## src/rtl/data_stream_width_conv.sv

```systemverilog
// data_stream_width_conv
// ----------------------
// Width converter for a valid/ready data stream that carries data, byte
// strobes and a packet-end flag (last).
//   OUT_WIDTH > IN_WIDTH : packs N narrow beats into one wide word (upsize).
//   OUT_WIDTH < IN_WIDTH : splits one wide word into N narrow beats (downsize).
//   OUT_WIDTH = IN_WIDTH : single registered slice.
// Lanes are little-endian: lane k is bits [k*W +: W] and goes first when k
// is lowest. All m_* outputs come straight from flops.
//
// Ports
//   clk      rising-edge clock
//   rst      synchronous active-high reset
//   s_data   slave data            [IN_WIDTH]
//   s_strb   slave byte strobe     [IN_WIDTH/8]
//   s_last   slave end-of-packet
//   s_valid  slave valid
//   s_ready  slave ready (may depend combinationally on m_ready)
//   m_data   master data           [OUT_WIDTH]
//   m_strb   master byte strobe    [OUT_WIDTH/8]
//   m_last   master end-of-packet
//   m_valid  master valid
//   m_ready  master ready
module data_stream_width_conv #(
  parameter int IN_WIDTH   = 32,
  parameter int OUT_WIDTH  = 128,
  parameter bit DROP_EMPTY = 1'b1
) (
  input  logic                   clk,
  input  logic                   rst,
  input  logic [IN_WIDTH-1:0]    s_data,
  input  logic [IN_WIDTH/8-1:0]  s_strb,
  input  logic                   s_last,
  input  logic                   s_valid,
  output logic                   s_ready,
  output logic [OUT_WIDTH-1:0]   m_data,
  output logic [OUT_WIDTH/8-1:0] m_strb,
  output logic                   m_last,
  output logic                   m_valid,
  input  logic                   m_ready
);

  localparam int IN_BYTES  = IN_WIDTH / 8;
  localparam int OUT_BYTES = OUT_WIDTH / 8;
  // One output slice worth of strobe bits, positioned at slice 0 of s_strb.
  localparam logic [IN_BYTES-1:0] SLICE_MASK = IN_BYTES'((64'd1 << OUT_BYTES) - 64'd1);

  logic                 en_r;
  logic [OUT_WIDTH-1:0] m_data_r;
  logic [OUT_BYTES-1:0] m_strb_r;
  logic                 m_last_r;
  logic                 m_valid_r;
  logic                 s_ready_s;

  assign m_data  = m_data_r;
  assign m_strb  = m_strb_r;
  assign m_last  = m_last_r;
  assign m_valid = m_valid_r;
  assign s_ready = s_ready_s;

  // Index of the last slice to emit for a downsized word. With DROP_EMPTY on
  // a last word, trailing all-zero-strobe slices are skipped; an all-zero
  // word still produces slice 0.
  function automatic int final_slice(input logic [IN_BYTES-1:0] strb, input logic last);
    int n;
    int fin;
    n = (OUT_WIDTH < IN_WIDTH) ? (IN_WIDTH / OUT_WIDTH) : 1;
    if (DROP_EMPTY && last) begin
      fin = 0;
      for (int k = 0; k < n; k++) begin
        if (|((strb >> (k * OUT_BYTES)) & SLICE_MASK)) begin
          fin = k;
        end else begin
          fin = fin;
        end
      end
    end else begin
      fin = n - 1;
    end
    return fin;
  endfunction

  // Ready enable: low through reset, high from the first cycle after it.
  always_ff @(posedge clk) begin
    if (rst) begin
      en_r <= 1'b0;
    end else begin
      en_r <= 1'b1;
    end
  end

  if ((IN_WIDTH % 8 != 0) || (OUT_WIDTH % 8 != 0) ||
      ((IN_WIDTH % OUT_WIDTH != 0) && (OUT_WIDTH % IN_WIDTH != 0))) begin : g_bad_cfg
    $error("data_stream_width_conv: widths must be byte multiples and integer multiples of each other");
  end

  if (OUT_WIDTH == IN_WIDTH) begin : g_pass

    // Ready whenever the output slot is empty or emptying this cycle.
    always_comb begin
      s_ready_s = en_r && !rst && (!m_valid_r || m_ready);
    end

    // One-entry register slice.
    always_ff @(posedge clk) begin
      if (rst) begin
        m_valid_r <= 1'b0;
        m_data_r  <= '0;
        m_strb_r  <= '0;
        m_last_r  <= 1'b0;
      end else if (s_valid && s_ready_s) begin
        m_valid_r <= 1'b1;
        m_data_r  <= s_data;
        m_strb_r  <= s_strb;
        m_last_r  <= s_last;
      end else if (m_ready) begin
        m_valid_r <= 1'b0;
      end else begin
        m_valid_r <= m_valid_r;
      end
    end

  end else if (OUT_WIDTH > IN_WIDTH) begin : g_up

    localparam int N  = OUT_WIDTH / IN_WIDTH;
    localparam int CW = (N > 1) ? $clog2(N) : 1;

    logic [OUT_WIDTH-1:0] acc_data_r;
    logic [OUT_BYTES-1:0] acc_strb_r;
    logic [CW-1:0]        cnt_r;
    logic [OUT_WIDTH-1:0] word_data_s;
    logic [OUT_BYTES-1:0] word_strb_s;
    logic                 accept_s;
    logic                 complete_s;

    // Merge the incoming beat into the accumulator at the current lane.
    // Lanes above cnt are always zero, so a word closed early by last
    // carries zero data and zero strobe in its unwritten lanes.
    always_comb begin
      s_ready_s   = en_r && !rst && (!m_valid_r || m_ready);
      accept_s    = s_valid && s_ready_s;
      complete_s  = (cnt_r == CW'(N - 1)) || s_last;
      word_data_s = acc_data_r;
      word_data_s[cnt_r * IN_WIDTH +: IN_WIDTH] = s_data;
      word_strb_s = acc_strb_r;
      word_strb_s[cnt_r * IN_BYTES +: IN_BYTES] = s_strb;
    end

    // Accumulator and lane counter.
    always_ff @(posedge clk) begin
      if (rst) begin
        acc_data_r <= '0;
        acc_strb_r <= '0;
        cnt_r      <= '0;
      end else if (accept_s && complete_s) begin
        acc_data_r <= '0;
        acc_strb_r <= '0;
        cnt_r      <= '0;
      end else if (accept_s) begin
        acc_data_r <= word_data_s;
        acc_strb_r <= word_strb_s;
        cnt_r      <= cnt_r + 1'b1;
      end else begin
        cnt_r      <= cnt_r;
      end
    end

    // Output register: the completing beat goes straight into it.
    always_ff @(posedge clk) begin
      if (rst) begin
        m_valid_r <= 1'b0;
        m_data_r  <= '0;
        m_strb_r  <= '0;
        m_last_r  <= 1'b0;
      end else if (accept_s && complete_s) begin
        m_valid_r <= 1'b1;
        m_data_r  <= word_data_s;
        m_strb_r  <= word_strb_s;
        m_last_r  <= s_last;
      end else if (m_ready) begin
        m_valid_r <= 1'b0;
      end else begin
        m_valid_r <= m_valid_r;
      end
    end

  end else begin : g_down

    localparam int N  = IN_WIDTH / OUT_WIDTH;
    localparam int IW = (N > 1) ? $clog2(N) : 1;

    typedef enum logic [0:0] {IDLE, SPLIT} state_t;

    state_t               state_r;
    state_t               state_nx;
    logic [IN_WIDTH-1:0]  word_r;
    logic [IN_BYTES-1:0]  strb_r;
    logic                 last_r;
    logic [IW-1:0]        idx_r;
    logic [IW-1:0]        fin_r;
    logic [IW-1:0]        fin_s;
    logic [IW-1:0]        nxt_idx_s;
    logic                 m_xfer_s;
    logic                 at_final_s;
    logic                 load_s;
    logic                 adv_s;

    // Next state and handshake control. While splitting, a new word is only
    // taken on the handshake of the final slice so words stream without a
    // bubble.
    always_comb begin
      state_nx   = state_r;
      s_ready_s  = 1'b0;
      m_xfer_s   = m_valid_r && m_ready;
      at_final_s = (idx_r == fin_r);
      nxt_idx_s  = idx_r + 1'b1;
      fin_s      = IW'(final_slice(s_strb, s_last));
      case (state_r)
        IDLE: begin
          s_ready_s = en_r && !rst && (!m_valid_r || m_ready);
          if (s_valid && s_ready_s) begin
            state_nx = SPLIT;
          end else begin
            state_nx = IDLE;
          end
        end
        SPLIT: begin
          s_ready_s = en_r && !rst && at_final_s && m_ready;
          if (m_xfer_s && at_final_s && !(s_valid && s_ready_s)) begin
            state_nx = IDLE;
          end else begin
            state_nx = SPLIT;
          end
        end
        default: begin
          s_ready_s = 1'b0;
          state_nx  = IDLE;
        end
      endcase
      load_s = s_valid && s_ready_s;
      adv_s  = (state_r == SPLIT) && m_xfer_s && !at_final_s;
    end

    // State register.
    always_ff @(posedge clk) begin
      if (rst) begin
        state_r <= IDLE;
      end else begin
        state_r <= state_nx;
      end
    end

    // Word latch, slice index and output register.
    always_ff @(posedge clk) begin
      if (rst) begin
        word_r    <= '0;
        strb_r    <= '0;
        last_r    <= 1'b0;
        idx_r     <= '0;
        fin_r     <= '0;
        m_valid_r <= 1'b0;
        m_data_r  <= '0;
        m_strb_r  <= '0;
        m_last_r  <= 1'b0;
      end else if (load_s) begin
        word_r    <= s_data;
        strb_r    <= s_strb;
        last_r    <= s_last;
        idx_r     <= '0;
        fin_r     <= fin_s;
        m_valid_r <= 1'b1;
        m_data_r  <= s_data[OUT_WIDTH-1:0];
        m_strb_r  <= s_strb[OUT_BYTES-1:0];
        m_last_r  <= s_last && (fin_s == '0);
      end else if (adv_s) begin
        idx_r     <= nxt_idx_s;
        m_data_r  <= word_r[nxt_idx_s * OUT_WIDTH +: OUT_WIDTH];
        m_strb_r  <= strb_r[nxt_idx_s * OUT_BYTES +: OUT_BYTES];
        m_last_r  <= last_r && (nxt_idx_s == fin_r);
      end else if (m_xfer_s) begin
        m_valid_r <= 1'b0;
      end else begin
        m_valid_r <= m_valid_r;
      end
    end

  end

endmodule

```

## config.mk

```make
export PLATFORM = ihp-sg13g2
export DESIGN_NAME = data_stream_width_conv
export DESIGN_NICKNAME = d
export VERILOG_FILES = /design/src/rtl/data_stream_width_conv.sv
export SDC_FILE = /design/constraint.sdc
export NUM_CORES = 1
export LEC_CHECK = 0
export BUFFER_PORTS_ARGS = -buffer_cell sg13g2_buf_2
export CAP_MARGIN = 20
export CORE_AREA = 35 35 308 311
export DETAILED_ROUTE_END_ITERATION = 8
export DIE_AREA = 0 0 343 346
export PLACE_DENSITY = 0.63
export SLEW_MARGIN = 10
export SYNTH_ARGS = -nofsm -noshare
export SYNTH_HDL_FRONTEND = slang
export SYNTH_SLANG_ARGS = --single-unit
```

## constraint.sdc

```tcl
create_clock -name clk -period 1.1 [get_ports clk]
set_input_delay 0.165 -clock clk [delete_from_list [all_inputs] [get_ports clk]]
set_output_delay 0.165 -clock clk [all_outputs]
set_load 0.005 [all_outputs]
```

Word-level counts from Yosys, hierarchy flattened
Cells that the tools add are included.
{ "word_totals": {"word_cells": 31, "inputBits": 41, "output_inout_bits": 147, "regBits": 293} }
{ "classes": {"reduce_logical": 10, "shifts": 4, "n_addsub": 3, "eq_ne": 1, "mux": 5} }
{ "op_table": {"columns": ["operator", "count"], "rows": [
  ["128-bit bitwise mux", 1],
  ["32-bit by 34-bit variable shift with 128-bit output (first input constant)", 1],
  ["32-bit by 34-bit variable part select with 128-bit output", 1],
  ["4-bit negator with 34-bit output", 1],
  ["7-bit negator with 34-bit output", 1],
  ["4-bit by 34-bit variable shift with 16-bit output (first input constant)", 1],
  ["4-bit by 34-bit variable part select with 16-bit output", 1],
  ["16-bit bitwise mux", 1],
  ["1-bit logical AND", 4],
  ["1-bit two-way mux", 3],
  ["2-bit by 1-bit adder with 2-bit output (second input constant)", 1],
  ["2-bit equality test (second input constant)", 1],
  ["1-bit logical NOT", 2],
  ["1-bit logical OR", 2],
  ["2-bit nonzero test", 1],
  ["2-bit OR reduction", 1]
]} }

Logic depth before layout (Yosys ltp)
Gate-level depths: netlist (run 1).
{ "depth": {"depth_word": 6, "depth_mapped": 8, "depth_no_buf": 4} }

Worst setup path after synthesis (run 1)
OpenSTA, ideal clock, no wires.
{ "synth_timing": {"kind": "register -> register", "from": "register g_up.cnt_r[0]", "to": "register m_strb_r[4], in the netlist m_strb[4]", "stages_incl_launch_ff": 9, "period_less_slack_ns": 1.027, "n_path_buf": 4, "required_time_ns": 0.973, "setup_time_ns": 0.127, "slack_ns": 0.073, "arrival_time_ns": 0.901, "path_cell_list": "dfrbpq_1 -> buf_8 -> a21o_2 -> and4_1 -> buf_8 -> buf_16 -> buf_8 -> nand2_2 -> a21oi_2"} }
{ "synth_between": {"elab_chain_len": 3, "word_cells_on_any_way": 7, "cone_classes": "1 x add/sub; 1 x eq/ne; 2 x shift; 1 x mux; 2 x reduce/logical"} }
{ "synth_rtl": {"columns": ["element", "line", "source"], "rows": [
  ["start, declared", "130", "logic [CW-1:0] cnt_r;"],
  ["start signal, assigned", "162", "cnt_r <= cnt_r + 1'b1;"],
  ["start signal, assigned", "164", "cnt_r <= cnt_r;"],
  ["4-bit negator with 34-bit output / 2-bit equality test (equally long branches)", "146, 142", null],
  ["4-bit by 34-bit variable part select with 16-bit output, or another cell as far along", "146", "word_strb_s[cnt_r * IN_BYTES +: IN_BYTES] = s_strb;"],
  ["16-bit bitwise mux / 1-bit logical AND (equally long branches)", "146, 175", null],
  ["end signal, assigned", "178", "m_strb_r <= word_strb_s;"],
  ["end, declared", "50", "logic [OUT_BYTES-1:0] m_strb_r;"]
]} }
Several ways; a longest one is shown, not always the timed one.
A chain may end at the register's enable or synchronous reset.

Worst setup path after layout (run 1)
{ "layout_timing": {"from": "register en_r", "to": "register m_strb_r[14], in the netlist m_strb[14]"} }
{ "layout_between": {"elab_chain_len": 4} }
{ "layout_rtl": {"columns": ["element", "line", "source"], "rows": [
  ["start, declared", "48", "logic en_r;"],
  ["start signal, assigned", "86", "en_r <= 1'b0;"],
  ["start signal, assigned", "88", "en_r <= 1'b1;"],
  ["1-bit logical AND (2 in a row)", "140", "s_ready_s = en_r && !rst && (!m_valid_r || m_ready);"],
  ["1-bit logical AND", "141", "accept_s = s_valid && s_ready_s;"],
  ["1-bit logical AND", "175", "end else if (accept_s && complete_s) begin"]
]} }
No other way between the ends.

==> results of run 1 <==
## per-stage QoR
stage               std cells  hold slack, ps  utilization  setup slack [ps]
floorplan                1667           254.1            -             72.53
global placement         1959           263.2       0.4190            -152.7
detailed placement       1962           264.4       0.4193            -313.5
CTS                      2021           125.2       0.4539            -26.22
global route             2060           136.2       0.4844            -127.1
finish                   2060           177.3       0.4844            -41.52
## worst max-delay path, cell delays in order (launching register included)
cell	delay, ps
dfrbpq_1	170
nor2b_2	130
buf_2	100
nand4_1	140
buf_4	140
buf_16	90
buf_16	70
buf_16	70
nand2_2	30
a21oi_1	50
## kinds of logic (layout without fill, tap and decap cells)
group / after synthesis / in the layout / share of synthesized area
AND/OR/NAND/NOR: 558 / 558 / 0.1726
multiplexers: 140 / 140 / 0.09841
flip-flops: 293 / 293 / 0.5561
buffers and inverters: 123 / 516 / 0.07880
AO/OA/AOI/OAI: 260 / 260 / 0.09377
other: 1 / 293 / 0.0002812
## cell usage after synthesis, drive strengths merged, types with 5 or more instances
library cell	number
nand2	387
nor2b	7
nand3	116
dfrbpq	293
and2	38
buf	122
nor2	5
a21oi	146
o21ai	112
mux2	140
## state kept, by name, indices dropped and copies added, names as in the netlist
signal,flops
g_up.cnt_r,2
g_up.acc_data_r,128
m_valid,1
en_r,1
m_data,128
g_up.acc_strb_r,16
m_last,1
m_strb,16
## final cells by class
cell class                 instances  area (um^2)
sequential                       293        14360
tie                              293         2126
multi-input combinational        958         9986
clock buffer                      50         2050
inverter                           1        7.258
timing repair buffer             465         7414
fill                            4208        38260
## power breakdown
| part | switching, mW | internal [mW] | total [mW] |
|---|---|---|---|
| sequential | 0.0219 | 14.5 | 14.5 |
| combinational | 0.706 | 0.689 | 1.40 |
| clock | 3.23 | 5.93 | 9.17 |
| total | 3.96 | 21.1 | 25.1 |
## routing by layer
metal   vias up  routed length [um]  track usage
Metal1     5961                   -            -
Metal2     5096               32670       0.1528
Metal3      106               27600       0.1082
Metal4        0                 376            0
Metal5        -                   0            0
## worst max-delay path by stage
| stage | from | end | slack [ps] | cells past startpoint |
|---|---|---|---|---|
| global route | en_r | m_data[66] | -130 | 8 |
| CTS | g_up.cnt_r[1] | g_up.acc_data_r[113] | -30 | 7 |
| global placement | m_ready | g_up.acc_data_r[39] | -150 | 7 |
| finish | en_r | m_strb[14] | -40 | 9 |
| floorplan | g_up.cnt_r[0] | m_strb[4] | 70 | 8 |
| detailed placement | m_ready | g_up.cnt_r[1] | -310 | 8 |
## what timing repair did
action,in CTS,in global routing
hold endpoints to repair,0,0
pin swaps,8,64
setup endpoints to repair,266,270
setup buffers,9,42
gates resized for setup,62,229
hold buffers,0,0
==> results by group, run 1 <==
Setup path
  – Arr. time, crit path: 1330 ps
  – R2r setup slk: -40 ps
  – Reg2Reg Depth: 9
  – Critical path required time: 1290 ps
  – Reg2reg start: en_r
  – Startpoint types: flip-flop
  – R2R Path End: m_strb[14]
  – Crit Path Max Fanout: 8
  – Critical path endpoint category: flip-flop
  – Critical path type: reg -> reg

Timing
  – Final hold vios: 0
  – Crit share post-route: 1.038
  – Final setup TNS: -1345 ps
  – RSZ-0062 raised after global routing: yes
  – Slew margin rel.: 0.9122
  – Worst setup margin: -41.52 ps
  – Slew Limit Fails: 0
  – Setup violations, final: 97
  – Worst Tran Pin Value: ~220 ps
  – FMAX: 876.0 MHz
  – Skew final: 7.648 ps
  – Pins over their fanout limit: 0
  – Fin crit period: 1142 ps

Cells and area
  – Commonest cells after routing, fill and taps aside: 293 x tiehi, 291 x dfrbpq_1, 274 x nand2_1
  – Proportion of layout cells with a drive suffix above 1: 0.2917
  – Fin area: around 0.036 mm^2
  – # diodes: 0
  – Layout area overhead: 39.24%
  – # nets final: 2099
  – Most common cell after layout, fill and taps aside: tiehi

Status
  – Outcome: finished, violations left
  – Failing checks: negative setup slack

Clocking
  – Skew-Pair Late Insertion Delay: 320 ps
  – Clock transition at path regs: ~30 ps
  – Maximum clock insertion buffer count: 3
  – H-tree Lvls: 3
  – Clk sinks: ~290
  – CTS tree: done
  – Total CTS buffers: 46
  – Clock root cell: buf_8

Floorplanning
  – Starting Density: 0.3479
  – Core Area: 0.07420 mm^2
  – # rows: slightly above 70
  – Full die area: ~0.12 mm^2
  – Chip Width: 343 um
  – DIE HEIGHT: 346 um
  – I/O pins: roughly 190
  – Tapcells: 0

Min path
  – Hold depth: 3
  – Hold Startpoint: s_data[30]
  – Hold EP: g_up.acc_data_r[30]
  – Type of the worst min-delay path: in -> reg

Yosys
  – Average instance area after synthesis: 18.77 um^2
  – Sequential element share of the synthesized area: 0.5561
  – Synth Warn #: 1
  – Area share of the largest cell type after synthesis: 0.5561
  – Synth area leaders: dfrbpq_1 56%, nand2_1 10%, mux2_1 9.8%
  – Synthesized cell area: 0.02581 mm^2
  – FF+latch count, synth: a little under 300
  – Post-synth top flop: dfrbpq_1
  – Post-synth cell types: 27
  – Synthesized instance count: 1375
  – Synth area leader: dfrbpq_1

Drt
  – Per-cell routed wire length: 29.44 um
  – Routed Antenna Nets: 0
  – 1st-pass router iterations: 4
  – DRT Wirelength: 60650 um
  – # DRC: 0
  – DR vias: 11160
  – Initial DRC count: 455
  – Via density: 5.419

Placed design
  – DP Area: 0.03111 mm^2
  – GP Congestion: 0.5264
  – Port bufs: 187
  – HPWL after detailed placement: 47270 um

Global route
  – Grt ovf: 0
  – All-layer global routing usage: 0.06430
  – Initial antenna violation count: 0
  – First-pass GRT wire length: between 80000 and 90000 um
  – Vias in the first global route: 11760
  – Largest net degree at the start of global routing: 9

Power and ir drop
  – Pleak: 2684 nW
  – Final Power: roughly 25 mW
  – Power density cells: 698.3 mW/mm^2
  – VDD IR max: 0.01486 V

Job
  – Max-cap violations: 0
Power figures use the tool's default switching activity.
==> run 2: changes to the inputs <==
- ABC_AREA: default -> 1
==> run 2 against run 1 <==
Against the previous run: the run still ends with negative setup slack unresolved; combinational power grew 20%; fmax shrank 1.2%; first-iteration DRC count increased by 14%; clock-buffer cell count is the same; non-clock buffer count up 8; critical path type unchanged; highest routed layer unchanged.
==> results by group, run 2 <==
Status
  – Outcome: finished, violations left
  – Failing checks: negative setup slack

Drt
  – Routed Antenna Nets: 0
  – Metal2 WL: about 36000 um
  – DR vias: 12710
  – # DRC: 0
  – DRT Wirelength: 68610 um
  – Per-cell routed wire length: 28.53 um
  – Metal3 Routed Length: slightly above 30000 um
  – Metal4 WL: between 1000 and 1500 um
  – 1st-pass router iterations: 5
  – Via density: about 5.3
  – Max Used Layer: Metal4
  – Initial DRC count: 517

Floorplanning
  – I/O pins: 188
  – Core Area: around 0.074 mm^2
  – Full die area: 0.1187 mm^2
  – Starting Density: 0.3481
  – Chip Width: 343 um
  – # rows: between 70 and 80
  – DIE HEIGHT: 346 um
  – Tapcells: 0

Timing
  – Final setup TNS: -2313 ps
  – FMAX: a little under 900 MHz
  – Slew Limit Fails: 0
  – Final hold vios: 0
  – Crit share post-route: 1.050
  – Fin crit period: 1155 ps
  – Pins over their fanout limit: 0
  – Setup violations, final: 179
  – Worst setup margin: -55.25 ps
  – Slew margin rel.: 0.8842
  – Worst Tran Pin Value: 290.4 ps
  – RSZ-0062 raised after global routing: yes
  – Skew final: between 8 and 9 ps

Global route
  – Largest net degree at the start of global routing: 9
  – All-layer global routing usage: 0.07292
  – Vias in the first global route: 13120
  – First-pass GRT wire length: 99110 um
  – Initial antenna violation count: 0
  – Grt ovf: 0

Yosys
  – Synth Warn #: 1
  – Average instance area after synthesis: 15.01 um^2
  – Sequential element share of the synthesized area: 0.5558
  – FF+latch count, synth: 293
  – Area share of the largest cell type after synthesis: 0.5558
  – Most instantiated cells after synthesis: 646 x nand2_1, 293 x dfrbpq_1, 135 x a21oi_1
  – Synth area leaders: dfrbpq_1 56%, nand2_1 18%, a21oi_1 4.7%
  – Post-synth top flop: dfrbpq_1
  – Synth area leader: dfrbpq_1
  – Synthesized cell area: around 0.026 mm^2
  – Post-synth cell types: 19
  – Synthesized instance count: 1721
  – Most common cell in the netlist: nand2_1

Cells and area
  – Fin area: 0.03621 mm^2
  – Layout area overhead: 40.21%
  – Fill cell count: 4352
  – Most common cell after layout, fill and taps aside: nand2_1
  – Commonest cells after routing, fill and taps aside: 574 x nand2_1, 293 x tiehi, 289 x dfrbpq_1
  – # nets final: 2444
  – Proportion of layout cells with a drive suffix above 1: 0.2590
  – # diodes: 0
  – Final Util: 0.4880

Clocking
  – Cts hold-fix bufs: 0
  – Skew-Pair Late Insertion Delay: 320 ps
  – Clk sinks: ~290
  – Maximum clock insertion buffer count: 3
  – CTS tree: done
  – Total CTS buffers: 46
  – Clock root cell: buf_8
  – Clock transition at path regs: 30 ps
  – H-tree Lvls: 3

Setup path
  – Arr. time, crit path: about 1400 ps
  – Crit Path Max Fanout: 5
  – Startpoint types: flip-flop
  – Critical path type: reg -> reg
  – Reg2Reg Depth: 9
  – Critical path required time: 1290 ps
  – Critical Path End: m_data[73]
  – R2r setup slk: -60 ps
  – CP startpoint: g_up.cnt_r[0]
  – Crit path cell chain: buf_8 -> inv_2 -> nand2_2 -> buf_2 -> buf_1 -> o21ai_1 -> buf_2 -> nand2_1 -> nand2_1
  – Max incr delay on CP: 190 ps
  – Slowest cell on the critical path: dfrbpq_2
  – Critical path endpoint category: flip-flop
  – Reg2reg start: g_up.cnt_r[0]
  – R2R Path End: m_data[73]

Placed design
  – GP Congestion: around 0.53
  – DP Area: 0.03158 mm^2
  – HPWL after detailed placement: 53630 um
  – Port bufs: 187

Power and ir drop
  – VDD IR max: 0.01762 V
  – Power density cells: approximately 700 mW/mm^2
  – Final Power: 25.52 mW
  – Pleak: 2619 nW

Job
  – Max-cap violations: 0

Min path
  – Type of the worst min-delay path: in -> reg
run 2: area by class of cell:
| class | instances | area, um^2 | share of cell area |
|---|---|---|---|
| flip-flops and latches | 293 | 14360 | 0.3966 |
| multi-input cells | 1240 | 10680 | 0.2949 |
| repair buffers | 473 | 6677 | 0.1844 |
| tie cells | 293 | 2126 | 0.05872 |
| clock buffers | 50 | 2050 | 0.05662 |
| inverters | 56 | 319.3 | 0.008819 |
run 2: worst min path at each step:
stage | startpoint | endpoint | slack, ps | depth (start not counted)
5_1_grt | s_last | m_last | 20 | 3
3_3_place_gp | m_data[77] | m_data[77] | 280 | 2
2_1_floorplan | rst | m_valid | 220 | 1
4_1_cts | s_last | m_last | 10 | 3
3_5_place_dp | m_data[25] | m_data[25] | 280 | 2
6_report | s_last | m_last | 60 | 3
run 2: layer usage:
layer   up-vias  track usage
Metal4        0     0.002407
Metal1     6774            -
Metal5        -            0
Metal2     5767       0.1699
Metal3      168       0.1235
run 2: timing repair:
item	4_1_cts	5_1_grt
pin swaps	14	35
gates resized for setup	174	173
setup buffers	14	16
endpoints found under the setup margin	260	288
run 2: metrics by stage:
| stage | std cells | hold WS, ps | setup WS (ps) |
|---|---|---|---|
| final | 2405 | 55.30 | -55.25 |
| after global routing | 2405 | 22.40 | -124.3 |
| after CTS | 2390 | 11.34 | -72.90 |
| after detailed placement | 2326 | 283.6 | -190.6 |
| after global placement | 2323 | 280.7 | -144.1 |
| after floorplan | 2013 | 217.7 | 123.9 |
run 2: kinds of logic after synthesis:
kind of cell	synth area share
compound gates	0.09063
flops	0.5558
simple gates	0.2912
other cells	0.0002810
buf+inv	0.06210
run 2: critical path: cells and delay by family (launching register included):
kind	cells	cell delay [ps]
simple gates	3	200
buf+inv	5	480
flops	1	190
compound gates	1	160
run 2: report_power, final:
part / internal [mW] / total (mW) / switching, mW
registers: 14.6 / 14.7 / 0.0445
logic: 0.760 / 1.68 / 0.921
clock network: 5.93 / 9.18 / 3.25
total: 21.3 / 25.5 / 4.21
